<file path="config.mk">
export PLATFORM = asap7
export DESIGN_NAME = axis_packet_buffer
export DESIGN_NICKNAME = d
export VERILOG_FILES = /design/src/rtl/axis_pkg.sv /design/src/rtl/sdp_ram.sv /design/src/rtl/axis_packet_buffer.sv
export SDC_FILE = /design/constraint.sdc
export NUM_CORES = 1
export LEC_CHECK = 0
export BUFFER_PORTS_ARGS = -buffer_cell BUFx2_ASAP7_75t_R
export CORE_AREA = 1 1 44.2 31.5
export CORNER = BC
export CTS_CLUSTER_DIAMETER = 10
export DETAILED_ROUTE_END_ITERATION = 12
export DIE_AREA = 0 0 45.2 32.5
export GPL_TIMING_DRIVEN = 1
export SLEW_MARGIN = 25
export SYNTH_ARGS = -nofsm -noshare
export SYNTH_HDL_FRONTEND = slang
export SYNTH_SLANG_ARGS = --single-unit
</file>
<file path="constraint.sdc">
# times in ps, capacitances in fF
create_clock -name s01_axis_aclk -period 355 [get_ports s01_axis_aclk]
set_input_delay 35.5 -clock s01_axis_aclk [delete_from_list [all_inputs] [get_ports s01_axis_aclk]]
set_output_delay 35.5 -clock s01_axis_aclk [all_outputs]
set_load 2 [all_outputs]
</file>
<file path="src/rtl/axis_pkg.sv">
// Shared types and helpers for the AXI-Stream packet buffer.
package axis_pkg;

    // Inbound side: normal storage, or discarding the tail of a truncated packet.
    typedef enum logic {
        W_ACCEPT,
        W_DROP
    } writer_state_t;

    // Outbound side: wait for a complete packet, prime the RAM read, stream beats.
    typedef enum logic [1:0] {
        R_IDLE,
        R_FETCH,
        R_SEND
    } reader_state_t;

    // Number of byte strobes for a given data width.
    function automatic int strb_width(input int data_width);
        return data_width / 8;
    endfunction

endpackage

</file>
<file path="src/rtl/sdp_ram.sv">
// Simple dual-port RAM: one write port, one registered read port.
// The read register has its own synchronous clear so downstream outputs
// start from zero after reset.
module sdp_ram #(
    parameter int WIDTH      = 37,
    parameter int DEPTH      = 16,
    parameter int ADDR_WIDTH = $clog2(DEPTH)
) (
    input  logic                  clk,
    input  logic                  wr_en,
    input  logic [ADDR_WIDTH-1:0] wr_addr,
    input  logic [WIDTH-1:0]      wr_data,
    input  logic                  rd_rst,
    input  logic                  rd_en,
    input  logic [ADDR_WIDTH-1:0] rd_addr,
    output logic [WIDTH-1:0]      rd_data
);

    logic [WIDTH-1:0] mem [DEPTH];

    // Write port.
    always_ff @(posedge clk) begin
        if (wr_en) begin
            mem[wr_addr] <= wr_data;
        end
    end

    // Registered read port; holds its value while rd_en is low.
    always_ff @(posedge clk) begin
        if (rd_rst) begin
            rd_data <= '0;
        end else if (rd_en) begin
            rd_data <= mem[rd_addr];
        end
    end

endmodule

</file>
<file path="src/rtl/axis_packet_buffer.sv">
// Store-and-forward AXI-Stream packet buffer. A packet is replayed on the
// master port only once its last beat is in the RAM. A packet that would
// fill the RAM while no complete packet is held is truncated: the filling
// beat is stored as the packet end and the remainder is discarded.
module axis_packet_buffer
    import axis_pkg::*;
#(
    parameter int DATA_WIDTH = 32,
    parameter int DEPTH      = 16,
    parameter int ADDR_WIDTH = $clog2(DEPTH)
) (
    input  logic                    s01_axis_aclk,
    input  logic                    s01_axis_aresetn,
    input  logic [DATA_WIDTH-1:0]   s01_axis_tdata,
    input  logic [DATA_WIDTH/8-1:0] s01_axis_tstrb,
    input  logic                    s01_axis_tvalid,
    input  logic                    s01_axis_tlast,
    output logic                    s01_axis_tready,
    input  logic                    m01_axis_tready,
    output logic [DATA_WIDTH-1:0]   m01_axis_tdata,
    output logic [DATA_WIDTH/8-1:0] m01_axis_tstrb,
    output logic                    m01_axis_tvalid,
    output logic                    m01_axis_tlast,
    output logic [ADDR_WIDTH:0]     pkt_count,
    output logic [15:0]             drop_count,
    output logic                    overflow
);

    localparam int STRB_WIDTH  = strb_width(DATA_WIDTH);
    localparam int ENTRY_WIDTH = DATA_WIDTH + STRB_WIDTH + 1;
    localparam logic [ADDR_WIDTH:0]   PTR_ONE   = (ADDR_WIDTH + 1)'(1);
    localparam logic [ADDR_WIDTH-1:0] ADDR_ONE  = ADDR_WIDTH'(1);
    localparam logic [ADDR_WIDTH:0]   LAST_FREE = (ADDR_WIDTH + 1)'(DEPTH - 1);

    // Pointers carry a wrap bit above the RAM address.
    logic [ADDR_WIDTH:0]     wr_ptr_reg;
    logic [ADDR_WIDTH:0]     rd_ptr_reg;
    logic [ADDR_WIDTH:0]     occupancy;
    logic [ADDR_WIDTH:0]     pkt_count_reg;
    writer_state_t           w_state_reg;
    reader_state_t           r_state_reg;
    logic                    ready_en_reg;
    logic                    overflow_reg;
    logic                    m_valid_reg;
    logic [15:0]             drop_count_reg;

    logic                    full;
    logic                    s_ready;
    logic                    s_fire;
    logic                    null_beat;
    logic                    store;
    logic                    truncate;
    logic                    stored_last;
    logic                    pkt_in;
    logic                    m_fire;
    logic                    m_last;
    logic                    pkt_out;
    logic                    rd_en;
    logic [ADDR_WIDTH-1:0]   rd_addr;
    logic [ENTRY_WIDTH-1:0]  wr_data;
    logic [ENTRY_WIDTH-1:0]  rd_data;

    // rd_ptr_reg only advances when a beat leaves, so occupancy counts every
    // entry not yet handed to the consumer, including the one on the bus.
    assign occupancy = wr_ptr_reg - rd_ptr_reg;
    assign full      = (wr_ptr_reg[ADDR_WIDTH-1:0] == rd_ptr_reg[ADDR_WIDTH-1:0]) &&
                       (wr_ptr_reg[ADDR_WIDTH] != rd_ptr_reg[ADDR_WIDTH]);

    // ready_en_reg keeps tready low throughout reset and for the reset edge.
    assign s_ready   = ready_en_reg && ((w_state_reg == W_DROP) || !full);
    assign s_fire    = s01_axis_tvalid && s_ready;
    assign null_beat = (s01_axis_tstrb == '0) && !s01_axis_tlast;
    assign store     = s_fire && (w_state_reg == W_ACCEPT) && !null_beat;

    // With no complete packet held, nothing will ever drain the RAM, so the
    // beat taking the last free entry has to close the packet.
    assign truncate    = store && !s01_axis_tlast && (occupancy == LAST_FREE) &&
                         (pkt_count_reg == '0);
    assign stored_last = s01_axis_tlast || truncate;
    assign pkt_in      = store && stored_last;
    assign wr_data     = {stored_last, s01_axis_tstrb, s01_axis_tdata};

    assign m_fire  = m_valid_reg && m01_axis_tready;
    assign m_last  = rd_data[ENTRY_WIDTH-1];
    assign pkt_out = m_fire && m_last;

    // In R_SEND the read port prefetches the entry after the one on the bus.
    assign rd_en   = (r_state_reg == R_FETCH) ||
                     ((r_state_reg == R_SEND) && m_fire && !m_last);
    assign rd_addr = (r_state_reg == R_SEND) ? (rd_ptr_reg[ADDR_WIDTH-1:0] + ADDR_ONE)
                                             : rd_ptr_reg[ADDR_WIDTH-1:0];

    sdp_ram #(
        .WIDTH      (ENTRY_WIDTH),
        .DEPTH      (DEPTH),
        .ADDR_WIDTH (ADDR_WIDTH)
    ) u_ram (
        .clk     (s01_axis_aclk),
        .wr_en   (store),
        .wr_addr (wr_ptr_reg[ADDR_WIDTH-1:0]),
        .wr_data (wr_data),
        .rd_rst  (!s01_axis_aresetn),
        .rd_en   (rd_en),
        .rd_addr (rd_addr),
        .rd_data (rd_data)
    );

    // Writer FSM: stores beats, truncates on overflow, counts dropped beats.
    always_ff @(posedge s01_axis_aclk) begin
        if (!s01_axis_aresetn) begin
            w_state_reg    <= W_ACCEPT;
            wr_ptr_reg     <= '0;
            ready_en_reg   <= 1'b0;
            overflow_reg   <= 1'b0;
            drop_count_reg <= '0;
        end else begin
            ready_en_reg <= 1'b1;
            overflow_reg <= truncate;
            if (store) begin
                wr_ptr_reg <= wr_ptr_reg + PTR_ONE;
            end
            case (w_state_reg)
                W_ACCEPT: begin
                    if (truncate) begin
                        w_state_reg <= W_DROP;
                    end
                end
                W_DROP: begin
                    if (s_fire) begin
                        if (drop_count_reg != 16'hFFFF) begin
                            drop_count_reg <= drop_count_reg + 16'd1;
                        end
                        if (s01_axis_tlast) begin
                            w_state_reg <= W_ACCEPT;
                        end
                    end
                end
                default: w_state_reg <= W_ACCEPT;
            endcase
        end
    end

    // Complete-packet counter; a packet arriving and one leaving cancel out.
    always_ff @(posedge s01_axis_aclk) begin
        if (!s01_axis_aresetn) begin
            pkt_count_reg <= '0;
        end else if (pkt_in && !pkt_out) begin
            pkt_count_reg <= pkt_count_reg + PTR_ONE;
        end else if (pkt_out && !pkt_in) begin
            pkt_count_reg <= pkt_count_reg - PTR_ONE;
        end
    end

    // Reader FSM: waits for a complete packet, primes the RAM, then streams it.
    always_ff @(posedge s01_axis_aclk) begin
        if (!s01_axis_aresetn) begin
            r_state_reg <= R_IDLE;
            rd_ptr_reg  <= '0;
            m_valid_reg <= 1'b0;
        end else begin
            case (r_state_reg)
                R_IDLE: begin
                    if (pkt_count_reg != '0) begin
                        r_state_reg <= R_FETCH;
                    end
                end
                R_FETCH: begin
                    r_state_reg <= R_SEND;
                    m_valid_reg <= 1'b1;
                end
                R_SEND: begin
                    if (m_fire) begin
                        rd_ptr_reg <= rd_ptr_reg + PTR_ONE;
                        if (m_last) begin
                            m_valid_reg <= 1'b0;
                            r_state_reg <= R_IDLE;
                        end
                    end
                end
                default: begin
                    r_state_reg <= R_IDLE;
                    m_valid_reg <= 1'b0;
                end
            endcase
        end
    end

    assign s01_axis_tready = s_ready;
    assign m01_axis_tvalid = m_valid_reg;
    assign m01_axis_tdata  = rd_data[DATA_WIDTH-1:0];
    assign m01_axis_tstrb  = rd_data[DATA_WIDTH +: STRB_WIDTH];
    assign m01_axis_tlast  = m_last;
    assign pkt_count       = pkt_count_reg;
    assign drop_count      = drop_count_reg;
    assign overflow        = overflow_reg;

endmodule

</file>
==> metrics.yaml, run 1 <==
crit_slowest_cell: "DFFHQNx1"
end_kind: "flop"
crit_family: "simple AND/OR/NAND/NOR gates"
cp-start-kind: "flop"
clk_latency_ps: 69
die_y_um: 32.5
cpPeakStageDelay_ps: 57
whs_path_depth: 4
num_rows: 112
cp_max_fo: 23
nNetsFinal: 3447
switchingPower_mw: 1.64
path_common_cell: "BUFx6f"
netlist_area_um2: 453
outcome: "finished clean"
worstPathCellList: "XOR2x2 > OR4x1 > OA21x2 > BUFx6f > NAND2x1 > OR2x2 > NOR2x2 > BUFx6f > NOR2x1 > AO21x1"
cap_violations: 0
path_depth: 10
rsz0062_at_grt: "false"
crit_start: "wr_ptr_reg[3]"
ys_seq_area_frac: 0.428
p_leak_nw: 320
netlist_instances: 3375
clock-sinks: 666
worstPathArrival_ps: 394
cts_tree: "built"
grt_util_all_layers: 0.0834
place.detailed.hpwl_um: 6750
die_x_um: 45.2
cts_resized: 0
seqPwrFrac: 0.478
ir_drop_v: 0.00956
largest_reg_flops: 592
r2r-start: "wr_ptr_reg[3]"
layout_common_cells: "DFFHQNx1 (666), AO21x1 (592), NOR2x1 (585), AND2x2 (227), INVx1 (161)"
max_freq_ghz: 2.96
yosys_warnings: 1
critPathKind: "reg2reg"
grt_pass1_vias: 25738
relSlewSlack: 0.593
htreeDepth: 2
regToRegEndpoint: "u_ram.mem[13][6]"
yosysTopAreaCell: "DFFHQNx1"
r2r_cells: 10
synth_area_leaders: "DFFHQNx1 (43%), AO21x1 (11%), NOR2x1 (11%)"
detail_route.wl_per_cell_um: 2.83
fin_setup_tns_ps: 0
async_flop_share: 0
die_area_um2: 1470
drv_slew: 0
cp.required_ps: 411
firstDrtPassIters: 4
syn_to_final_growth_pct: 6.66
hp-class: "in2reg"
holdCritStartpoint: "s01_axis_tlast"
final_common_cell: "DFFHQNx1"
finClkSkew_ps: 6.85
core_um2: 1300
place_area_um2: 460
io_buffers: 101
pin_count: 102
hold_viol: 0
synth_top_flop_cell: "DFFHQNx1"
start_util: 0.348
ys_types: 37
numCtsBuffers: 38
drtIter0Drc: 661
fin_crit_sh: 0.950
p_per_area_nw_per_um2: 14100
setup_viol: 0
via_count: 29316
grt_max_degree: 60
fill_cells: 5984
fin_area_um2: 484
routed_wirelength_um: 10500
m4_length_um: 843
pwr-share-comb: 0.130
layout-drive-gt1-share: 0.248
clkPwrFrac: 0.392
cts.clk_slew.worst_paths_ps: 13
report.power.total_mw: 6.81
drc: 0
detail-route-antenna-nets: 0
diodes: 0
p_sw_frac: 0.241
clock_path_buffers: 3
synth.top_cell.area_share: 0.428
dr_wl_m3_um: 4690
p_int_mw: 5.17
syn_nets: 3417
worst_pin_slew_ps: 130
path_buf_inv: 2
grt_first_pass_wirelength_um: 15500
overflow: 0
synth-seq-cells: 666
cts_root_buffer: "BUFx16f"
syn_avg_cell_area_um2: 0.134
reg2reg_slack_ps: 18
gp_congestion: 0.550
wl_m2_um: 4790
hold_end: "overflow"
fin_crit_ps: 337
viasPerCell: 7.90
## repair_timing
| action | in CTS | in global routing |
|---|---|---|
| hold buffers | 36 | 0 |
| setup buffers | 0 | 0 |
| endpoints found under the hold margin | 509 | 0 |
## cell usage after synthesis, types with 3 or more instances
cell,instances
AND2x2,227
AND3x1,21
AND4x1,7
AO21x1,592
AO21x2,99
AO221x1,3
AO22x1,3
AOI211x1,146
AOI21x1,72
AOI221x1,35
BUFx12f,9
BUFx2,215
BUFx3,35
BUFx4f,11
BUFx5,3
BUFx6f,16
DFFHQNx1,666
INVx1,161
NAND2x1,90
NOR2x1,588
NOR2x2,14
OA211x2,84
OA21x2,37
OAI21x1,79
OR2x2,14
OR3x1,108
OR4x1,5
XNOR2x2,19
XOR2x2,5
## how the worst max path moves through the flow
stage | slack [ps] | end
2_1_floorplan | 40 | pkt_count[3]
3_3_place_gp | 30 | u_ram.mem[13][5]
3_5_place_dp | 25 | u_ram.mem[13][4]
4_1_cts | 24 | u_ram.mem[13][4]
5_1_grt | 7 | u_ram.mem[13][4]
6_report | 18 | u_ram.mem[13][6]
## per-stage QoR
step | instances | util | setup WS (ps) | hold slack, ps
after detailed placement | 3610 | 0.353 | 24.6 | 39.9
final | 3712 | 0.371 | 17.7 | 9.08
after global placement | 3610 | 0.353 | 29.6 | 39.2
after global routing | 3712 | 0.371 | 6.85 | 6.63
after floorplan | 3375 | - | 39.6 | 26.3
after CTS | 3712 | 0.371 | 24.2 | 0.0806
## final cells by class
type,instances,area [µm²],share of cell area
clock buffer,57,18.7,0.0387
inverter,162,7.10,0.0147
multi-input combinational,2258,227,0.470
timing repair buffer,279,26.3,0.0544
tap,281,8.19,0.0169
clock inverter,9,1.85,0.00383
sequential,666,194,0.402
## worst min-delay path, cell delays in order
cell and delay (ps):
BUFx2 10, BUFx2 18, INVx1 9, AND4x1 13
## logic make-up (layout without fill, tap and decap cells)
kind of cell / after synthesis / after routing / share of synthesized area
xor+xnor: 24 / 24 / 0.00849
fa+ha+maj: 2 / 2 / 0.000740
flops: 666 / 666 / 0.428
simple gates: 1080 / 1080 / 0.212
buf+inv: 451 / 507 / 0.0709
compound gates: 1152 / 1152 / 0.280
## layer usage
layer | GRT usage | up-vias | part of all wire
M4 | 0.0204 | 159 | 0.080
M7 | 0 | - | 0
M3 | 0.155 | 1211 | 0.45
M2 | 0.221 | 16564 | 0.46
M1 | - | 11382 | -
M6 | 0 | 0 | 0
M5 | 0.0106 | 0 | 0.017
## power by group through the flow
stage	clock network [mW]	registers, mW	logic, mW
finish	2.67	3.25	0.885
global placement	0	3.36	0.871
detailed placement	0	3.35	0.874
global route	2.77	3.26	0.932
floorplan	0	3.34	0.754
CTS	2.69	3.26	0.889
No activity file was read; power rests on OpenSTA's default activity.
==> run 2: changes to the inputs <==
PLACE_DENSITY_LB_ADDON = 0.3   (was not set)
==> run 2 against run 1 <==
Compared with the run above:
- sequential power is essentially flat
- critical path depth shrank 2
- largest power group unchanged
- sequential cell count is the same
- wire length grew 1.6%
- clock skew grew 2.7 ps
- cell count shrank 0.16%
- critical endpoint is now u_ram.rd_data[20]
- sequential share of layout area shrank 0.13 points
- core utilization grew 0.12 points
- highest routed layer unchanged
- combinational power grew 0.6%
- global-route usage grew 0.13 points
==> metrics.yaml, run 2 (synthesis results as in run 1) <==
report.power.total_mw: 6.93
gp_congestion: 0.545
cts_resized: 0
detail_route.wl_per_cell_um: 2.88
worstPathArrival_ps: 386
die_x_um: 45.2
r2r_cells: 8
grt_first_pass_wirelength_um: 15700
relSlewSlack: 0.623
place.detailed.hpwl_um: 6710
cap_violations: 0
via_count: 29487
firstDrtPassIters: 4
num_rows: 112
cp.required_ps: 414
layout-drive-gt1-share: 0.247
whs_path_depth: 3
cts_tree: "built"
setup_viol: 0
clock_path_buffers: 3
die_y_um: 32.5
viasPerCell: 7.96
clk_latency_ps: 73
grt_max_degree: 77
cpPeakStageDelay_ps: 51
worstPathCellList: "INVx1 > AND3x1 > XNOR2x2 > BUFx24 > OA211x2 > OR3x1 > OAI21x1 > AOI221x1"
wl_m2_um: 4870
fin_util: 0.372
crit_slowest_cell: "XNOR2x2"
path_depth: 8
worst_pin_slew_ps: 121
fin_crit_ps: 327
grt_util_all_layers: 0.0847
cp_max_fo: 76
hold_viol: 0
fin_setup_tns_ps: 0
clock-sinks: 666
grt_pass1_vias: 25497
final.setup.worst_slack_ps: 28.0
nNetsFinal: 3438
routed_wirelength_um: 10700
dp_slack_ps: 37.6
cts.clk_slew.worst_paths_ps: 17
layout_common_cells: "DFFHQNx1 (666), AO21x1 (592), NOR2x1 (585), AND2x2 (227), INVx1 (161)"
numCtsBuffers: 39
syn_to_final_growth_pct: 7.00
start_util: 0.348
critPathKind: "reg2reg"
place_inst: 3600
final_common_cell: "DFFHQNx1"
core_um2: 1300
dr_wl_m3_um: 4700
pin_count: 102
fin_crit_sh: 0.921
cp-start-kind: "flop"
detail-route-antenna-nets: 0
holdCritStartpoint: "s01_axis_tdata[8]"
m4_length_um: 930
hp-class: "in2reg"
htreeDepth: 2
r2r-start: "r_state_reg[1]"
end_kind: "flop"
ir_drop_v: 0.0118
cts_root_buffer: "BUFx16f"
max_freq_ghz: 3.06
p_leak_nw: 320
crit_start: "r_state_reg[1]"
largest_reg_flops: 592
io_buffers: 101
path_buf_inv: 2
drtIter0Drc: 595
drc: 0
drv_slew: 0
outcome: "finished clean"
finClkSkew_ps: 9.56
die_area_um2: 1470
final_cell_count_no_fill: 3706
diodes: 0
p_per_area_nw_per_um2: 14300
crit_family: "compound AO/OA/AOI/OAI gates"
rsz0062_at_grt: "false"
overflow: 0
==> run 2: cell types whose count changed in the layout (fill, tap and decap cells not counted), sizes merged <==
cell / previous run / this run
CKINVDC: 3 / 9
BUF: 336 / 324
==> run 2: tightest hold or removal path, cell delays in order <==
cell,delay (ps)
BUFx2,10
BUFx2,24
AO21x1,21
==> run 2: through the flow <==
step / cell area [µm²] / hold WS (ps)
after floorplan: 453 / 26.3
after global placement: 460 / 39.4
after detailed placement: 460 / 39.0
after CTS: 485 / 0.0160
after global routing: 485 / 5.67
final: 485 / 7.45
==> run 2: cell type report <==
cell class / count / area [µm²]
fill: 5912 / 820
multi-input combinational: 2258 / 227
sequential: 666 / 194
timing repair buffer: 269 / 25.4
clock buffer: 55 / 19.2
tap: 281 / 8.19
inverter: 162 / 7.10
clock inverter: 15 / 3.82
==> run 2: path summary, 6_finish.rpt <==
path	end	slack, ps
max	u_ram.rd_data[20]	28
min	u_ram.mem[8][8]	7
max reg2reg	u_ram.rd_data[20]	28
min reg2reg	drop_count[15]	40
==> run 2: layer usage <==
layer | global-route usage | up-vias | part of all wire
M1 | - | 11368 | -
M2 | 0.228 | 16630 | 0.46
M3 | 0.155 | 1321 | 0.44
M4 | 0.0211 | 168 | 0.087
M5 | 0.0100 | 0 | 0.016
M6 | 0 | 0 | 0
M7 | 0 | - | 0
==> run 2: power breakdown <==
part	total (mW)	switching, mW	leakage [nW]	internal, mW
clock network	2.79	1.14	21.4	1.65
registers	3.25	0.131	88.8	3.12
logic	0.890	0.420	209	0.469
==> run 2: what timing repair did <==
item,CTS,global route
hold buffers,36,0
hold endpoints to repair,501,0
setup buffers,0,0
==> run 3: changes to the inputs <==
PLACE_DENSITY_LB_ADDON = not set   (was 0.3)
SKIP_CTS_REPAIR_TIMING = 1   (was not set)
==> run 3 against run 2 <==
Compared with the run above:
- register-to-register slack worse by 9 ps
- sequential power about the same
- non-clock buffer count stayed put
- total power is 1.7% lower
- critical path depth increased by 2
- clock power is 4% lower
- core utilization decreased by 0.17 points
- sequential cell count unchanged
- critical path type unchanged
==> metrics.yaml, run 3 (synthesis results as in run 1) <==
outcome: "finished clean"
hp-class: "in2reg"
regToRegEndpoint: "u_ram.mem[13][6]"
p_per_area_nw_per_um2: 14100
routed_wirelength_um: 10500
fin_area_um2: 483
fill_cells: 5996
via_count: 29460
gp_congestion: 0.550
die_area_um2: 1470
place_area_um2: 460
end_kind: "flop"
pin_count: 102
clock-sinks: 666
place_inst: 3610
drc: 0
final_cell_count_no_fill: 3702
viasPerCell: 7.96
finClkSkew_ps: 6.88
fin_crit_sh: 0.947
grt_first_pass_wirelength_um: 15500
final.setup.worst_slack_ps: 18.9
start_util: 0.348
whs_path_depth: 2
cts_tree: "built"
rsz0062_at_grt: "false"
cap_violations: 0
cp_max_fo: 23
hold_end: "u_ram.mem[13][11]"
syn_to_final_growth_pct: 6.50
fin_setup_tns_ps: 0
worstPathArrival_ps: 393
cts.clk_slew.worst_paths_ps: 14
layout-drive-gt1-share: 0.246
report.power.total_mw: 6.81
multi_input_area_um2: 227
dp_slack_ps: 24.6
core_um2: 1300
wl_m2_um: 4790
cts_root_buffer: "BUFx16f"
relSlewSlack: 0.584
critPathKind: "reg2reg"
detail_route.wl_per_cell_um: 2.84
die_y_um: 32.5
setup_viol: 0
nNetsFinal: 3437
crit_slowest_cell: "DFFHQNx1"
clk_latency_ps: 70
die_x_um: 45.2
numCtsBuffers: 38
reg2reg_slack_ps: 19
firstDrtPassIters: 4
m4_length_um: 852
path_common_cell: "BUFx6f"
r2r_cells: 10
cp.required_ps: 412
cpPeakStageDelay_ps: 57
grt_pass1_vias: 25656
max_freq_ghz: 2.98
fin_crit_ps: 336
num_rows: 112
overflow: 0
htreeDepth: 2
hold_viol: 0
worstPathCellList: "XOR2x2 > OR4x1 > OA21x2 > BUFx6f > NAND2x1 > OR2x2 > NOR2x2 > BUFx6f > NOR2x1 > AO21x1"
diodes: 0
grt_max_degree: 60
dr_wl_m3_um: 4690
final_common_cell: "DFFHQNx1"
ir_drop_v: 0.00957
grt_util_all_layers: 0.0833
largest_reg_flops: 592
drv_slew: 0
clock_path_buffers: 3
fin_util: 0.370
holdCritStartpoint: "s01_axis_tdata[11]"
detail-route-antenna-nets: 0
worst_pin_slew_ps: 133
regArea_um2: 194
r2r-start: "wr_ptr_reg[3]"
routed.top_layer: "M5"
p_leak_nw: 320
drtIter0Drc: 722
io_buffers: 101
cp-start-kind: "flop"
layout_common_cells: "DFFHQNx1 (666), AO21x1 (592), NOR2x1 (585), AND2x2 (227), INVx1 (161)"
fin_hold_ws_ps: 2.44
place.detailed.hpwl_um: 6750
[run 3: cell types whose count changed in the layout (fill, tap and decap cells not counted), moves of 2 or more]
cell and delta:
BUFx2 -7, BUFx6f +6, BUFx3 +5, CKINVDCx5p33 -5, BUFx24 -3, CKINVDCx8 +2
INVx13 +2, INVx6 -2
[run 3: worst max-delay path by stage]
| stage | endpoint | from | slack, ps |
|---|---|---|---|
| floorplan | pkt_count[3] | wr_ptr_reg[0] | 40 |
| global placement | u_ram.mem[13][5] | wr_ptr_reg[3] | 30 |
| detailed placement | u_ram.mem[13][4] | wr_ptr_reg[3] | 25 |
| CTS | u_ram.mem[13][4] | wr_ptr_reg[3] | 24 |
| global route | u_ram.mem[13][4] | wr_ptr_reg[3] | 7 |
| finish | u_ram.mem[13][6] | wr_ptr_reg[3] | 19 |
[run 3: cell type report]
cell class,count,area share
multi-input combinational,2258,0.471
sequential,666,0.402
timing repair buffer,269,0.0530
clock buffer,57,0.0388
tap,281,0.0170
inverter,162,0.0147
clock inverter,9,0.00383
[run 3: report_power, final]
group          leakage, nW  switching [mW]  internal (mW)  total (mW)
Clock                 20.2            1.09           1.58        2.67
Sequential            88.8           0.132           3.12        3.25
Combinational          211           0.416          0.466       0.883
Total                  320            1.64           5.17        6.81
[run 3: routing by layer]
layer  GRT usage  vias to the layer above
M2         0.218                    16706
M7             0                        -
M4        0.0236                      167
M6             0                        0
M3         0.156                     1225
M1             -                    11362
M5        0.0107                        0
[run 3: worst max-delay path: cells and delay by family, from the launching register on]
kind	cells	cell delay [ps]
xor+xnor	1	29
simple gates	5	127
compound gates	2	40
flops	1	57
buf+inv	2	53
